===== src/rtl/spi_memory_burst.sv =====
// SPI mode-0 slave memory with burst auto-increment. SPI edges act 3 clk after the pin changes.
// No backpressure: the SPI master owns timing; CS high aborts the frame at any point.
module spi_memory_burst #(
    parameter int ADDR_WIDTH = 7,
    parameter int DATA_WIDTH = 8,
    parameter int DEPTH      = 2**ADDR_WIDTH,
    parameter int BURST_EN   = 1,
    parameter int LED_WIDTH  = 4
) (
    input  logic                 clk,
    input  logic                 reset_n,
    input  logic                 sclk_pin,
    input  logic                 cs_pin,
    input  logic                 mosi_pin,
    output logic                 miso_pin,
    output logic                 miso_oe,
    output logic [LED_WIDTH-1:0] leds,
    output logic                 frame_active,
    output logic                 word_done
);

    localparam int CNT_MAX = (ADDR_WIDTH > DATA_WIDTH) ? ADDR_WIDTH : DATA_WIDTH;
    localparam int CNT_W   = $clog2(CNT_MAX + 1);

    typedef enum logic [2:0] {
        IDLE, GET_ADDR, GET_RW, READ_LOAD, READ, WRITE, WRITE_COMMIT, DONE
    } state_t;

    logic sclk_meta_q, sclk_sync_q, sclk_prev_q;
    logic cs_meta_q, cs_sync_q, cs_prev_q;
    logic mosi_meta_q, mosi_sync_q, mosi_dly_q;

    // CS synchroniser resets high so leaving reset never looks like a frame start.
    always_ff @(posedge clk or negedge reset_n) begin
        if (!reset_n) begin
            sclk_meta_q <= 1'b0;
            sclk_sync_q <= 1'b0;
            sclk_prev_q <= 1'b0;
            cs_meta_q   <= 1'b1;
            cs_sync_q   <= 1'b1;
            cs_prev_q   <= 1'b1;
            mosi_meta_q <= 1'b0;
            mosi_sync_q <= 1'b0;
            mosi_dly_q  <= 1'b0;
        end else begin
            sclk_meta_q <= sclk_pin;
            sclk_sync_q <= sclk_meta_q;
            sclk_prev_q <= sclk_sync_q;
            cs_meta_q   <= cs_pin;
            cs_sync_q   <= cs_meta_q;
            cs_prev_q   <= cs_sync_q;
            mosi_meta_q <= mosi_pin;
            mosi_sync_q <= mosi_meta_q;
            mosi_dly_q  <= mosi_sync_q;
        end
    end

    logic cs_fall, cs_rise, sclk_rise, sclk_fall;
    assign cs_fall   = cs_prev_q & ~cs_sync_q;
    assign cs_rise   = ~cs_prev_q & cs_sync_q;
    assign sclk_rise = sclk_sync_q & ~sclk_prev_q & ~cs_sync_q;
    assign sclk_fall = ~sclk_sync_q & sclk_prev_q & ~cs_sync_q;

    state_t                 state_q, state_d;
    logic [ADDR_WIDTH-1:0]  addr_q, addr_d;
    logic [CNT_W-1:0]       cnt_q, cnt_d;
    logic [DATA_WIDTH-1:0]  shift_q, shift_d;
    logic [DATA_WIDTH-1:0]  word_q, word_d;
    logic                   miso_q, miso_d;
    logic                   oe_q, oe_d;
    logic [LED_WIDTH-1:0]   leds_q, leds_d;
    logic                   fa_q, fa_d;
    logic                   wd_q, wd_d;
    logic                   mem_we;

    logic [DATA_WIDTH-1:0]  mem [DEPTH];
    logic [ADDR_WIDTH-1:0]  addr_idx, addr_inc;

    assign addr_idx = ADDR_WIDTH'(32'(addr_q) % DEPTH);
    assign addr_inc = (32'(addr_idx) == DEPTH - 1) ? '0 : addr_idx + ADDR_WIDTH'(1);

    always_comb begin
        state_d = state_q;
        addr_d  = addr_q;
        cnt_d   = cnt_q;
        shift_d = shift_q;
        word_d  = word_q;
        miso_d  = miso_q;
        oe_d    = oe_q;
        leds_d  = leds_q;
        fa_d    = fa_q;
        wd_d    = 1'b0;
        mem_we  = 1'b0;

        case (state_q)
            IDLE: ;
            GET_ADDR: begin
                if (sclk_rise) begin
                    addr_d = {addr_q[ADDR_WIDTH-2:0], mosi_dly_q};
                    if (cnt_q == CNT_W'(ADDR_WIDTH - 1)) begin
                        cnt_d   = '0;
                        state_d = GET_RW;
                    end else begin
                        cnt_d = cnt_q + CNT_W'(1);
                    end
                end
            end
            GET_RW: begin
                if (sclk_rise) begin
                    cnt_d   = '0;
                    state_d = mosi_dly_q ? READ_LOAD : WRITE;
                end
            end
            READ_LOAD: begin
                shift_d = mem[addr_idx];
                word_d  = mem[addr_idx];
                oe_d    = 1'b1;
                state_d = READ;
            end
            READ: begin
                if (sclk_fall) begin
                    miso_d  = shift_q[DATA_WIDTH-1];
                    shift_d = shift_q << 1;
                end
                if (sclk_rise) begin
                    if (cnt_q == CNT_W'(DATA_WIDTH - 1)) begin
                        cnt_d  = '0;
                        wd_d   = 1'b1;
                        leds_d = word_q[LED_WIDTH-1:0];
                        if (BURST_EN != 0) begin
                            addr_d  = addr_inc;
                            state_d = READ_LOAD;
                        end else begin
                            oe_d    = 1'b0;
                            state_d = DONE;
                        end
                    end else begin
                        cnt_d = cnt_q + CNT_W'(1);
                    end
                end
            end
            WRITE: begin
                if (sclk_rise) begin
                    shift_d = {shift_q[DATA_WIDTH-2:0], mosi_dly_q};
                    if (cnt_q == CNT_W'(DATA_WIDTH - 1)) begin
                        cnt_d   = '0;
                        state_d = WRITE_COMMIT;
                    end else begin
                        cnt_d = cnt_q + CNT_W'(1);
                    end
                end
            end
            WRITE_COMMIT: begin
                // A fully received word commits even if CS rises in this same cycle.
                mem_we = 1'b1;
                wd_d   = 1'b1;
                leds_d = shift_q[LED_WIDTH-1:0];
                if (BURST_EN != 0) begin
                    addr_d  = addr_inc;
                    state_d = WRITE;
                end else begin
                    state_d = DONE;
                end
            end
            DONE: oe_d = 1'b0;
            default: state_d = IDLE;
        endcase

        if (cs_rise) begin
            state_d = IDLE;
            oe_d    = 1'b0;
            fa_d    = 1'b0;
            miso_d  = 1'b0;
            cnt_d   = '0;
        end
        if (cs_fall) begin
            state_d = GET_ADDR;
            addr_d  = '0;
            cnt_d   = '0;
            shift_d = '0;
            oe_d    = 1'b0;
            miso_d  = 1'b0;
            fa_d    = 1'b1;
        end
    end

    always_ff @(posedge clk or negedge reset_n) begin
        if (!reset_n) begin
            state_q <= IDLE;
            addr_q  <= '0;
            cnt_q   <= '0;
            shift_q <= '0;
            word_q  <= '0;
            miso_q  <= 1'b0;
            oe_q    <= 1'b0;
            leds_q  <= '0;
            fa_q    <= 1'b0;
            wd_q    <= 1'b0;
        end else begin
            state_q <= state_d;
            addr_q  <= addr_d;
            cnt_q   <= cnt_d;
            shift_q <= shift_d;
            word_q  <= word_d;
            miso_q  <= miso_d;
            oe_q    <= oe_d;
            leds_q  <= leds_d;
            fa_q    <= fa_d;
            wd_q    <= wd_d;
        end
    end

    // Storage is deliberately not reset so contents survive a reset pulse.
    always_ff @(posedge clk) begin
        if (mem_we) mem[addr_idx] <= shift_q;
    end

    assign miso_pin     = miso_q;
    assign miso_oe      = oe_q;
    assign leds         = leds_q;
    assign frame_active = fa_q;
    assign word_done    = wd_q;

endmodule


===== config.mk =====
export PLATFORM = ihp-sg13g2
export DESIGN_NAME = spi_memory_burst
export DESIGN_NICKNAME = d
export VERILOG_FILES = /design/src/rtl/spi_memory_burst.sv
export SDC_FILE = /design/constraint.sdc
export NUM_CORES = 1
export LEC_CHECK = 0
export BUFFER_PORTS_ARGS = -buffer_cell sg13g2_buf_2
export CAP_MARGIN = 30
export CORE_ASPECT_RATIO = 1.5
export CORE_MARGIN = 20
export CORE_UTILIZATION = 55
export CTS_CLUSTER_DIAMETER = 30
export DETAILED_ROUTE_END_ITERATION = 10
export GPL_TIMING_DRIVEN = 0
export PLACE_DENSITY = 0.74
export SYNTH_ARGS = -nofsm -noshare
export SYNTH_HDL_FRONTEND = slang
export SYNTH_SLANG_ARGS = --single-unit

===== constraint.sdc =====
create_clock -name clk -period 2.1 [get_ports clk]
set_input_delay 0.21 -clock clk [delete_from_list [all_inputs] [get_ports clk]]
set_output_delay 0.21 -clock clk [all_outputs]
set_load 0.05 [all_outputs]

# [After elaboration in Yosys (flattened, before gate mapping)]
# Memory sizes are Yosys's and may differ from the RTL's.
# Cells that the tools add are included.
[word_totals] reg_bits=43 ram_bits=1024 mem_count=1 output_inout_bits=8 word_cells=120
[classes] n_bitwise=10 n_reduce_logical=16 n_mux=47 n_addsub=2 eq_ne=25
[memory_table] name="mem" words=128 word_bits=8 rd=1 rd_ports_with_merged_regs=0 write_ports=1 line_no="76" source="logic [DATA_WIDTH-1:0] mem [DEPTH];"
[op_table] operator="two-way mux 4 bit" count=9
[op_table] operator="two-way mux 7 bit" count=5
[op_table] operator="two-way mux 3 bit" count=10
[op_table] operator="inequality test 4 bit (second input constant)" count=7
[op_table] operator="two-way mux 8 bit" count=3
[op_table] operator="one-hot mux 8 bit (3 select lines)" count=1
[op_table] operator="one-hot mux 7 bit (3 select lines)" count=1
[op_table] operator="one-hot mux 3 bit (6 select lines)" count=1
[op_table] operator="inequality test 3 bit (second input constant)" count=5
[op_table] operator="two-way mux 1 bit" count=13
[op_table] operator="equality test 3 bit (second input constant)" count=4
[op_table] operator="one-hot mux 4 bit (3 select lines)" count=1
[op_table] operator="nonzero test 4 bit" count=3
[op_table] operator="equality test 4 x 3 -> 1 bit (second input constant)" count=2
[op_table] operator="one-hot mux 4 bit (2 select lines)" count=1
[op_table] operator="AND reduction 4 bit" count=2
[op_table] operator="AND reduction 8 bit" count=1
[op_table] operator="nonzero test 8 bit" count=1
[op_table] operator="adder 7 x 1 -> 7 bit (second input constant)" count=1
[op_table] operator="equality test 7 bit (second input constant)" count=1
[op_table] operator="bitwise AND 1 bit" count=6
[op_table] operator="equality test 3 x 2 -> 1 bit (second input constant)" count=2
[op_table] operator="AND reduction 3 bit" count=2
[op_table] operator="nonzero test 3 bit" count=2
[op_table] operator="other kinds (10)" count=16

# [Depth between registers and ports, before layout]
# Gate-level depths: netlist (run 1).
[depth] ltp_word=7 mapped_depth=13 depth_no_buf=8

# [Least setup slack after synthesis (run 1)]
# OpenSTA, ideal clock, no wires.
[synth_timing] path_kind="register to register" from="register addr_q[0]" to="register shift_q[5]" setup_slack_ps=645 required_time_ps=1977 setup_ps=123 path_stages_with_launch=11 t_arrival_ps=1332 path_cell_list="dfrbpq_1 > buf_16 > buf_8 > buf_8 > buf_4 > mux4_1 > a221oi_1 > nand2b_1 > o21ai_1 > nor4_1 > o21ai_1"
[synth_between] elab_chain_cells=3
[synth_rtl] element="from (decl)" line_no="65" source="logic [ADDR_WIDTH-1:0] addr_q, addr_d;"
[synth_rtl] element="from (signal assigned)" line_no="201" source="addr_q <= addr_d;"
[synth_rtl] element="memory (128 x 8 bit)"
[synth_rtl] element="one-hot mux 8 bit (3 select lines)" line_no="95" source="case (state_q)"
[synth_rtl] element="two-way mux 8 bit" line_no="176" source="if (cs_fall) begin"
[synth_rtl] element="to (signal assigned)" line_no="203" source="shift_q <= shift_d;"
[synth_rtl] element="to (decl)" line_no="67" source="logic [DATA_WIDTH-1:0] shift_q, shift_d;"
# Every way passes these cells.
# A chain may end at the register's enable or synchronous reset.

# [Worst setup path in the final report (run 1)]
[layout_timing] from="register addr_q[4]" to="register shift_q[3]"
# Same word-level chain as after synthesis.

==> results.json, run 1 <==
{
  "status": "complete, but fails checks",
  "violations": "fanout limit, setup timing",
  "path_delay_family": "buffers and inverters",
  "final_util_pct": 72.86,
  "cpPeakStageDelay_ns": 0.41,
  "cts_buffers": 252,
  "cp_max_fo": 8,
  "grt_pass1_wl_mm": 408.4,
  "multi_input_area_mm2": 0.03461,
  "crit_end": "shift_q[3]$_DFFE_PN0P_",
  "ir_worst_vdd_v": 0.009648,
  "clk_latency_ns": 0.45,
  "io_pins": 13,
  "rrSetupSlack_ns": -0.34,
  "path_common_cell": "buf_2",
  "reg2regPathDepth": 12,
  "nets": 5603,
  "register_area_mm2": 0.05228,
  "cp.required_ns": 2.40,
  "syn2layout_area_growth_pct": 31.39,
  "via_per_inst": 7.231,
  "dpl.hpwl_mm": 238.3,
  "rows": 132,
  "skew_ns": 0.02127,
  "synth_ff_type": "dfrbpq_1",
  "cts_sinks": 1067,
  "drc": 0,
  "slew_violations": 0,
  "syn_area_mm2": 0.09257,
  "cts_tree": "built",
  "slew_headroom_pct": 73.47,
  "power.density_mw_per_mm2": 490.8,
  "critPathSlowestCell": "buf_1",
  "portBuffers": 12,
  "wl_metal3_mm": 117.9,
  "setup.worst_path.start": "addr_q[4]$_DFFE_PN0P_",
  "dp_slack_ns": -2.391,
  "crit_cells": 12,
  "instances_no_fill": 5757,
  "dr.first_iter.drc_count": 5210,
  "synth_warnings": 1,
  "routabilityCongestion": 0.6010,
  "r2r-start": "addr_q[4]$_DFFE_PN0P_",
  "htreeDepth": 5,
  "whs_ns": 0.1950,
  "fp.coreArea_mm2": 0.1669,
  "drive_above_1_share_pct": 16.59,
  "synth_top_area_share_pct": 56.47,
  "cts_buffer_depth": 4,
  "synth_common_cells": "1,067 x dfrbpq_1, 1,059 x mux2_1, 302 x nand2_1",
  "clkTransAtPathRegs_ns": 0.02,
  "grtUsageTotal_pct": 19.50,
  "dp.cells": 5239,
  "fillers": 6253,
  "yosysSeqAreaShare_pct": 56.47,
  "cap_viol_max_count": 0,
  "synth_area_per_cell_um2": 23.90,
  "r2r-end": "shift_q[3]$_DFFE_PN0P_",
  "start_kind": "flop",
  "wl_metal4_mm": 61.15,
  "antenna_found_initial": 2,
  "routedWlPerCell_um": 54.91,
  "syn_inst": 3873,
  "crit_type": "reg2reg",
  "worst_slew_pin_slew_ns": 0.6652,
  "routed_wl_mm": 316.1,
  "rsz0062_at_grt": "yes",
  "synth_seq_cells": 1067,
  "grt_pass1_vias": 38310,
  "fmax_mhz": 409.1,
  "ys_types": 36,
  "drt_first_pass_iters": 6,
  "drv_fanout": 1,
  "cts_root_buffer": "buf_16",
  "dieWidth_um": 375.0,
  "tap-cell-count": 0,
  "postRouteAntennaNets": 0,
  "antenna_cells": 0,
  "p_leak_nw": 4018,
  "finalHoldViolations": 0,
  "cp-end-kind": "flop",
  "path_buf_inv": 8,
  "die_y_um": 542.4,
  "die_area_mm2": 0.2034,
  "setup_viol": 21,
  "wirelength_metal2_mm": 133.5,
  "synth.largest_area_cell": "dfrbpq_1",
  "synth.most_common_cell": "dfrbpq_1",
  "period_share_pct": 116.4,
  "min_period_ns": 2.444,
  "hold_path_class": "reg2reg",
  "num_vias": 41630,
  "start_util_pct": 55.45,
  "worst-endpoint-arrival_ns": 2.75,
  "grt_overflow": 0,
  "crit_chain": "buf_4 -> buf_1 -> inv_1 -> buf_4 -> buf_2 -> buf_2 -> buf_1 -> a221oi_1 -> o21ai_1 -> nand4_1 -> buf_2 -> o21ai_1",
  "worst_slack_ns": -0.3445,
  "synth_area_leaders": "dfrbpq_1 56%, mux2_1 21%, mux4_1 4.9%",
  "grt_max_degree": 17,
  "top_layer": "Metal5"
}
-- sequential cells by signal, indices dropped and copies added (netlist names) --
name / flops
leds: 4
sclk_meta_q: 1
cnt_q: 4
cs_prev_q: 1
mem: 1024
mosi_sync_q: 1
word_q: 4
miso_oe: 1
mosi_meta_q: 1
word_done: 1
sclk_sync_q: 1
shift_q: 8
addr_q: 7
cs_sync_q: 1
cs_meta_q: 1
frame_active: 1
state_q: 3
mosi_dly_q: 1
sclk_prev_q: 1
miso_pin: 1
-- what timing repair did --
action / 4_1_cts / 5_1_grt
hold endpoints to repair: 3 / 0
setup endpoints to repair: 747 / 352
resized for setup: 410 / 156
setup buffers: 59 / 56
pin swaps: 42 / 56
hold buffers: 3 / 0
-- final cells by class --
cell class | count | share of cell area (%)
Sequential cell | 1067 | 42.98
Buffer | 448 | 5.408
Inverter | 17 | 0.09697
Tie cell | 1024 | 6.110
Clock buffer | 304 | 10.76
Timing Repair Buffer | 452 | 5.518
Clock inverter | 109 | 0.6668
Multi-Input combinational cell | 2336 | 28.45
-- metrics by stage --
step / TNS [ns] / total power, mW / instance area [um2]
after floorplan: 0 / 29.27 / 99990
after global placement: -2.603 / 30.33 / 100100
after detailed placement: -681.12 / 30.77 / 102600
after CTS: -2.953 / 59.13 / 120100
after global routing: -3.082 / 60.35 / 121600
final: -2.769 / 59.69 / 121600
-- routing by layer --
| layer | track usage, % | vias up |
|---|---|---|
| Metal3 | 26.67 | 3627 |
| Metal2 | 43.51 | 19940 |
| Metal4 | 10.34 | 484 |
| Metal1 | - | 17570 |
| Metal5 | 0.2391 | - |
-- worst min-delay path by stage --
stage               slack [ns]                     end  cells past startpoint             startpoint
finish                    0.20     cs_sync_q$_DFF_PN1_                      0    cs_meta_q$_DFF_PN1_
global placement          0.19    mosi_dly_q$_DFF_PN0_                      0  mosi_sync_q$_DFF_PN0_
floorplan                 0.18     cs_sync_q$_DFF_PN1_                      0    cs_meta_q$_DFF_PN1_
CTS                       0.14  shift_q[1]$_DFFE_PN0P_                      2                reset_n
detailed placement        0.19    mosi_dly_q$_DFF_PN0_                      0  mosi_sync_q$_DFF_PN0_
global route              0.15  shift_q[2]$_DFFE_PN0P_                      2                reset_n
-- power by group --
group | switching (mW) | internal (mW) | total, mW
clock network | 8.29 | 20.2 | 28.5
registers | 0.0142 | 27.6 | 27.6
logic | 2.35 | 1.24 | 3.59
total | 10.7 | 49.0 | 59.7
-- kinds of logic after synthesis --
group	count (synthesis)	synth area share (%)
xor gates and xnor gates	2	0.03136
muxes	1178	25.66
and+or+nand+nor	594	5.169
buffers and inverters	469	6.300
AOI/OAI and AO/OA	562	6.361
other	1	0.007841
DFF	1067	56.47
-- cell usage in the layout, fill, tap and decap left out, types with 4 or more instances in the layout --
| cell | Yosys | layout |
|---|---|---|
| a21o_1 | 11 | 11 |
| a21oi_1 | 78 | 71 |
| a21oi_2 | 0 | 7 |
| a221oi_1 | 92 | 92 |
| a22oi_1 | 140 | 140 |
| and2_1 | 34 | 33 |
| and3_1 | 8 | 8 |
| and4_1 | 4 | 4 |
| buf_1 | 143 | 381 |
| buf_16 | 4 | 363 |
| buf_2 | 95 | 149 |
| buf_4 | 145 | 167 |
| buf_8 | 65 | 141 |
| dfrbpq_1 | 1067 | 1064 |
| inv_1 | 12 | 46 |
| inv_2 | 4 | 55 |
| inv_4 | 0 | 24 |
| mux2_1 | 1059 | 1045 |
| mux2_2 | 0 | 14 |
| mux4_1 | 119 | 119 |
| nand2_1 | 302 | 298 |
| nand2_2 | 8 | 12 |
| nand2b_1 | 25 | 23 |
| nand3_1 | 30 | 30 |
| nand3b_1 | 4 | 4 |
| nand4_1 | 10 | 10 |
| nor2_1 | 123 | 119 |
| nor2_2 | 0 | 4 |
| nor2b_1 | 15 | 14 |
| nor3_1 | 15 | 12 |
| nor3_2 | 2 | 5 |
| nor4_1 | 6 | 4 |
| nor4_2 | 2 | 4 |
| o21ai_1 | 241 | 241 |
| tiehi | 1 | 1024 |
No activity file was read; power rests on OpenSTA's default activity.
==> inputs of run 2 (changes only) <==
--- a/config.mk
+++ b/config.mk
@@ -5,13 +5,13 @@
 export SDC_FILE = /design/constraint.sdc
 export NUM_CORES = 1
 export LEC_CHECK = 0
-export BUFFER_PORTS_ARGS = -buffer_cell sg13g2_buf_2
 export CAP_MARGIN = 30
 export CORE_ASPECT_RATIO = 1.5
 export CORE_MARGIN = 20
 export CORE_UTILIZATION = 55
 export CTS_CLUSTER_DIAMETER = 30
 export DETAILED_ROUTE_END_ITERATION = 10
+export DONT_BUFFER_PORTS = 1
 export GPL_TIMING_DRIVEN = 0
 export PLACE_DENSITY = 0.74
 export SYNTH_ARGS = -nofsm -noshare
==> run 2 against run 1 <==
Compared with the run above:
- the flow still finishes with violations (fanout limit, setup timing)
- sequential cell count is the same
- via count shrank 0.44%
- combinational power fell by 1%
- largest cell class unchanged
- largest power group unchanged
==> results.json, run 2 (synthesis gave the netlist of run 1 again) <==
{
  "io_pins": 13,
  "grt_overflow": 0,
  "final_cell_mix": "1,065 x dfrbpq_1, 1,041 x mux2_1, 1,024 x tiehi, 404 x buf_1, 392 x buf_16",
  "worst_slew_pin_slew_ns": 0.6639,
  "slew_violations": 0,
  "largest_register": "mem",
  "top_regs": "mem x1024, shift_q x8, addr_q x7",
  "cts_root_buffer": "buf_16",
  "nets": 5624,
  "portBuffers": 0,
  "antenna_found_initial": 4,
  "skew_ns": 0.02501,
  "worst-endpoint-arrival_ns": 2.84,
  "htreeDepth": 5,
  "start_kind": "flop",
  "routed_wl_mm": 312.1,
  "largest_register_ffs": 1024,
  "clk_latency_ns": 0.45,
  "tap-cell-count": 0,
  "cts_buffers": 262,
  "finalPower_mw": 61.36,
  "start_util_pct": 55.45,
  "grtUsageTotal_pct": 19.33,
  "use_metal4_pct": 9.740,
  "grt_max_degree": 44,
  "cp-end-kind": "flop",
  "dp.cells": 5220,
  "dp_slack_ns": -2.361,
  "instances_no_fill": 5794,
  "fp.coreArea_mm2": 0.1669,
  "cap_viol_max_count": 0,
  "postRouteAntennaNets": 0,
  "routedWlPerCell_um": 53.87,
  "period_share_pct": 120.7,
  "setup_viol": 20,
  "slew_headroom_pct": 73.52,
  "drc": 0,
  "p_leak_nw": 3986,
  "r2r-start": "addr_q[4]$_DFFE_PN0P_",
  "routabilityCongestion": 0.5888,
  "ir_worst_vdd_v": 0.01154,
  "dr.first_iter.drc_count": 5373,
  "cts_buffer_depth": 4,
  "grt_pass1_vias": 38170,
  "cts_tree": "built",
  "grt_pass1_wl_mm": 404.7,
  "placement.cell_area_mm2": 0.1024,
  "drv_fanout": 1,
  "num_vias": 41440,
  "drt_first_pass_iters": 5,
  "rows": 132,
  "setup.worst_path.start": "addr_q[4]$_DFFE_PN0P_",
  "dieWidth_um": 375.0,
  "die_y_um": 542.4,
  "use_metal2_pct": 43.26,
  "cts_sinks": 1067,
  "min_period_ns": 2.535,
  "fin_area_mm2": 0.1228,
  "worst_slack_ns": -0.4348,
  "syn2layout_area_growth_pct": 32.66,
  "die_area_mm2": 0.2034,
  "via_per_inst": 7.152,
  "power.density_mw_per_mm2": 499.7,
  "top_usage_layer": "Metal2",
  "hold_path_class": "in2reg",
  "cp_max_fo": 8,
  "cp.required_ns": 2.40,
  "dpl.hpwl_mm": 235.6,
  "status": "complete, but fails checks",
  "clkTransAtPathRegs_ns": 0.02,
  "drive_above_1_share_pct": 16.57,
  "fmax_mhz": 394.5,
  "crit_type": "reg2reg",
  "finalHoldViolations": 0,
  "use_metal3_pct": 26.49,
  "layout_commonest_cell": "dfrbpq_1",
  "rsz0062_at_grt": "yes",
  "min_from": "mosi_pin",
  "violations": "fanout limit, setup timing"
}
[run 2: worst paths after layout]
kind / endpoint / slack, ns / depth (start not counted)
setup reg to reg: shift_q[6]$_DFFE_PN0P_ / -0.43 / 11
hold / removal: mosi_meta_q$_DFF_PN0_ / 0.19 / 1
min in group asynchronous: mosi_meta_q$_DFF_PN0_ / 0.55 / 2
hold reg to reg: cs_sync_q$_DFF_PN1_ / 0.19 / 0
setup / recovery: shift_q[6]$_DFFE_PN0P_ / -0.43 / 11
max in group asynchronous: leds[3]$_DFFE_PN0P_ / 0.82 / 4
[run 2: per-layer routing]
layer   wire (um)  part of all wire, %  up-vias
Metal1          -                    -    17670
Metal2     130800                   42    20010
Metal3     117000                   37     3410
Metal4      59810                   19      344
Metal5       4482                  1.4        -
[run 2: layout make-up]
type                    count  area (um2)
multi-input cells        2336       34600
tie cells                1024        7432
inverters                  17       117.9
plain buffers             449        6708
repair buffers            462        6793
fillers                  6124       44140
clock buffers             325       14000
flip-flops and latches   1067       52270
diodes                      1       5.443
clock inverters           113       860.0
[run 2: timing repair]
action,CTS,global route
resized for setup,455,100
setup buffers,53,79
pin swaps,48,49
endpoints found under the hold margin,46,0
setup endpoints to repair,743,419
hold buffers,4,0
[run 2: critical path: stages, from the launching register on]
cell,delay [ns]
dfrbpq_1,0.17
buf_4,0.09
buf_1,0.19
inv_1,0.16
nand2_2,0.15
nor2_1,0.08
buf_2,0.14
buf_1,0.21
a22oi_1,0.44
nand4_1,0.53
nor3_2,0.16
o21ai_1,0.08
[run 2: stage by stage]
stage	setup TNS [ns]	hold WS, ns	util [%]
2_1_floorplan	0	0.1836	-
3_3_place_gp	-2.965	0.1907	59.90
3_5_place_dp	-665.48	0.1854	61.36
4_1_cts	-3.428	0.1094	72.63
5_1_grt	-4.036	0.09711	73.56
6_report	-3.967	0.1863	73.56
[run 2: where the power goes]
part           switching [mW]  internal, mW
combinational            2.29          1.24
clock                    8.62          21.6
sequential             0.0230          27.6
==> inputs of run 3 (changes only) <==
--- a/config.mk
+++ b/config.mk
@@ -6,14 +6,16 @@
 export NUM_CORES = 1
 export LEC_CHECK = 0
 export CAP_MARGIN = 30
+export CELL_PAD_IN_SITES_DETAIL_PLACEMENT = 1
+export CELL_PAD_IN_SITES_GLOBAL_PLACEMENT = 1
 export CORE_ASPECT_RATIO = 1.5
 export CORE_MARGIN = 20
-export CORE_UTILIZATION = 55
+export CORE_UTILIZATION = 54
 export CTS_CLUSTER_DIAMETER = 30
 export DETAILED_ROUTE_END_ITERATION = 10
 export DONT_BUFFER_PORTS = 1
 export GPL_TIMING_DRIVEN = 0
-export PLACE_DENSITY = 0.74
+export PLACE_DENSITY_LB_ADDON = 0.1
 export SYNTH_ARGS = -nofsm -noshare
 export SYNTH_HDL_FRONTEND = slang
 export SYNTH_SLANG_ARGS = --single-unit
==> run 3 against run 2 <==
Compared with the run above:
- final area is 4.0% higher
- fmax is 9.9% lower
- worst setup slack worse by 0.28 ns
- non-clock buffer count up 61
- via count up 15%
- sequential cell count unchanged
- the flow still finishes with violations (fanout limit, setup timing)
- global-route usage grew 3.6 points
- hold slack lost 0.025 ns
- utilization rose by 1.7 points
- power up 9.8%
==> results.json, run 3 (synthesis gave the netlist of run 1 again) <==
{
  "status": "complete, but fails checks",
  "violations": "fanout limit, setup timing",
  "fp.coreArea_mm2": 0.1696,
  "antenna_found_initial": 1,
  "largest_register": "mem",
  "cts_root_buffer": "buf_16",
  "period_share_pct": 134.0,
  "cap_viol_max_count": 0,
  "top_regs": "mem x1024, shift_q x8, addr_q x7",
  "crit_type": "reg2reg",
  "slew_headroom_pct": 72.82,
  "num_vias": 47690,
  "final.setup.tns_ns": -23.55,
  "grt_pass1_wl_mm": 483.9,
  "p_leak_nw": 3264,
  "cpPeakStageDelay_ns": 0.36,
  "wl_metal4_mm": 91.31,
  "via_per_inst": 8.088,
  "worst_slew_pin_slew_ns": 0.6816,
  "drc": 0,
  "use_metal2_pct": 51.50,
  "die_y_um": 547.1,
  "use_metal4_pct": 12.64,
  "fillers": 8319,
  "instances_no_fill": 5896,
  "final_util_pct": 75.31,
  "wirelength_metal2_mm": 172.6,
  "cp-end-kind": "flop",
  "critPathSlowestCell": "a22oi_1",
  "top_usage_layer": "Metal2",
  "htreeDepth": 6,
  "routabilityCongestion": 0.5807,
  "grt_max_degree": 44,
  "finalPower_mw": 67.36,
  "routedWlPerCell_um": 70.91,
  "slew_violations": 0,
  "largest_register_ffs": 1024,
  "cts_sinks": 1067,
  "nets": 5733,
  "drv_fanout": 1,
  "dieWidth_um": 378.1,
  "cts_buffers": 310,
  "grt_overflow": 0,
  "rsz0062_at_grt": "yes",
  "grt_pass1_vias": 41780,
  "dp.cells": 5222,
  "finalHoldViolations": 0,
  "wl_metal3_mm": 146.8,
  "cts_buffer_depth": 4,
  "die_area_mm2": 0.2068,
  "portBuffers": 0,
  "cp_max_fo": 8,
  "multi_input_area_mm2": 0.03474,
  "tap-cell-count": 0,
  "worst-endpoint-arrival_ns": 3.12,
  "postRouteAntennaNets": 0,
  "ir_worst_vdd_v": 0.01415,
  "routed_wl_mm": 418.1,
  "antenna_cells": 0,
  "rows": 133,
  "use_metal3_pct": 30.21,
  "min_period_ns": 2.813,
  "io_pins": 13,
  "syn2layout_area_growth_pct": 38.01,
  "grtUsageTotal_pct": 22.90,
  "hold_path_class": "in2reg",
  "layout_commonest_cell": "dfrbpq_1",
  "dr.first_iter.drc_count": 6921,
  "start_kind": "flop",
  "drive_above_1_share_pct": 19.05,
  "cp.required_ns": 2.40,
  "clkTransAtPathRegs_ns": 0.03,
  "fmax_mhz": 355.5,
  "crit_chain": "buf_8 -> buf_1 -> and2_1 -> buf_2 -> buf_8 -> buf_4 -> buf_8 -> buf_4 -> a22oi_1 -> nand3_1 -> a22oi_1 -> nand3_1 -> nor4_2 -> buf_8 -> o21ai_1",
  "path_common_cell": "buf_8",
  "setup_viol": 337,
  "worst_slack_ns": -0.7133,
  "skew_ns": 0.03075,
  "start_util_pct": 54.56,
  "dpl.hpwl_mm": 253.9,
  "register_area_mm2": 0.05227,
  "final_cell_mix": "1,065 x dfrbpq_1, 1,035 x mux2_1, 1,024 x tiehi, 481 x buf_16, 383 x buf_1",
  "cts_tree": "built",
  "clk_latency_ns": 0.44,
  "drt_first_pass_iters": 5,
  "power.density_mw_per_mm2": 527.3
}
-- run 3: area by class of cell --
class | count | share of cell area [%]
Sequential cell | 1067 | 40.92
Multi-Input combinational cell | 2336 | 27.19
Clock buffer | 377 | 12.89
Timing Repair Buffer | 522 | 6.902
Tie cell | 1024 | 5.817
Buffer | 450 | 5.623
Clock inverter | 103 | 0.5539
Inverter | 17 | 0.09800
-- run 3: routing by layer --
layer	part of all wire, %	up-vias
Metal1	-	17900
Metal2	41	23950
Metal3	35	5185
Metal4	22	656
Metal5	1.8	-
-- run 3: power by group --
group / total, mW / internal [mW] / switching [mW]
Combinational: 4.04 / 1.34 / 2.70
Sequential: 27.6 / 27.6 / 0.0244
Clock: 35.7 / 25.3 / 10.4
Total: 67.4 / 54.2 / 13.1
-- run 3: through the flow --
stage / cell area, um2 / setup slack [ns] / hold slack (ns)
2_1_floorplan: 99990 / 0.6448 / 0.1836
3_3_place_gp: 99990 / -0.7072 / 0.1905
3_5_place_dp: 102500 / -2.713 / 0.1854
4_1_cts: 124600 / -0.4589 / 0.09839
5_1_grt: 127800 / -0.6193 / 0.06753
6_report: 127800 / -0.7133 / 0.1613
-- run 3: final timing paths --
check	startpoint	endpoint	slack, ns	cells after the start
max in group asynchronous	reset_n	addr_q[5]$_DFFE_PN0P_	0.69	5
worst min-delay path	sclk_pin	sclk_meta_q$_DFF_PN0_	0.16	1
worst max-delay path	addr_q[1]$_DFFE_PN0P_	shift_q[1]$_DFFE_PN0P_	-0.71	15
worst max register to register	addr_q[1]$_DFFE_PN0P_	shift_q[1]$_DFFE_PN0P_	-0.71	15
worst min register to register	mosi_meta_q$_DFF_PN0_	mosi_sync_q$_DFF_PN0_	0.19	0
min in group asynchronous	reset_n	shift_q[1]$_DFFE_PN0P_	0.49	2
-- run 3: critical path: cells and delay by family (launching register included) --
family,cells,cell delay (ns)
buffers and inverters,8,0.96
AND/OR/NAND/NOR,4,0.92
AO/OA/AOI/OAI,3,0.57
flip-flops,1,0.19
-- run 3: repair_timing --
| item | in CTS | in global routing |
|---|---|---|
| gates resized for setup | 521 | 272 |
| pin swaps | 59 | 60 |
| setup buffers | 95 | 94 |
| endpoints found under the setup margin | 849 | 694 |
| hold buffers | 4 | 0 |
| hold endpoints to repair | 46 | 0 |
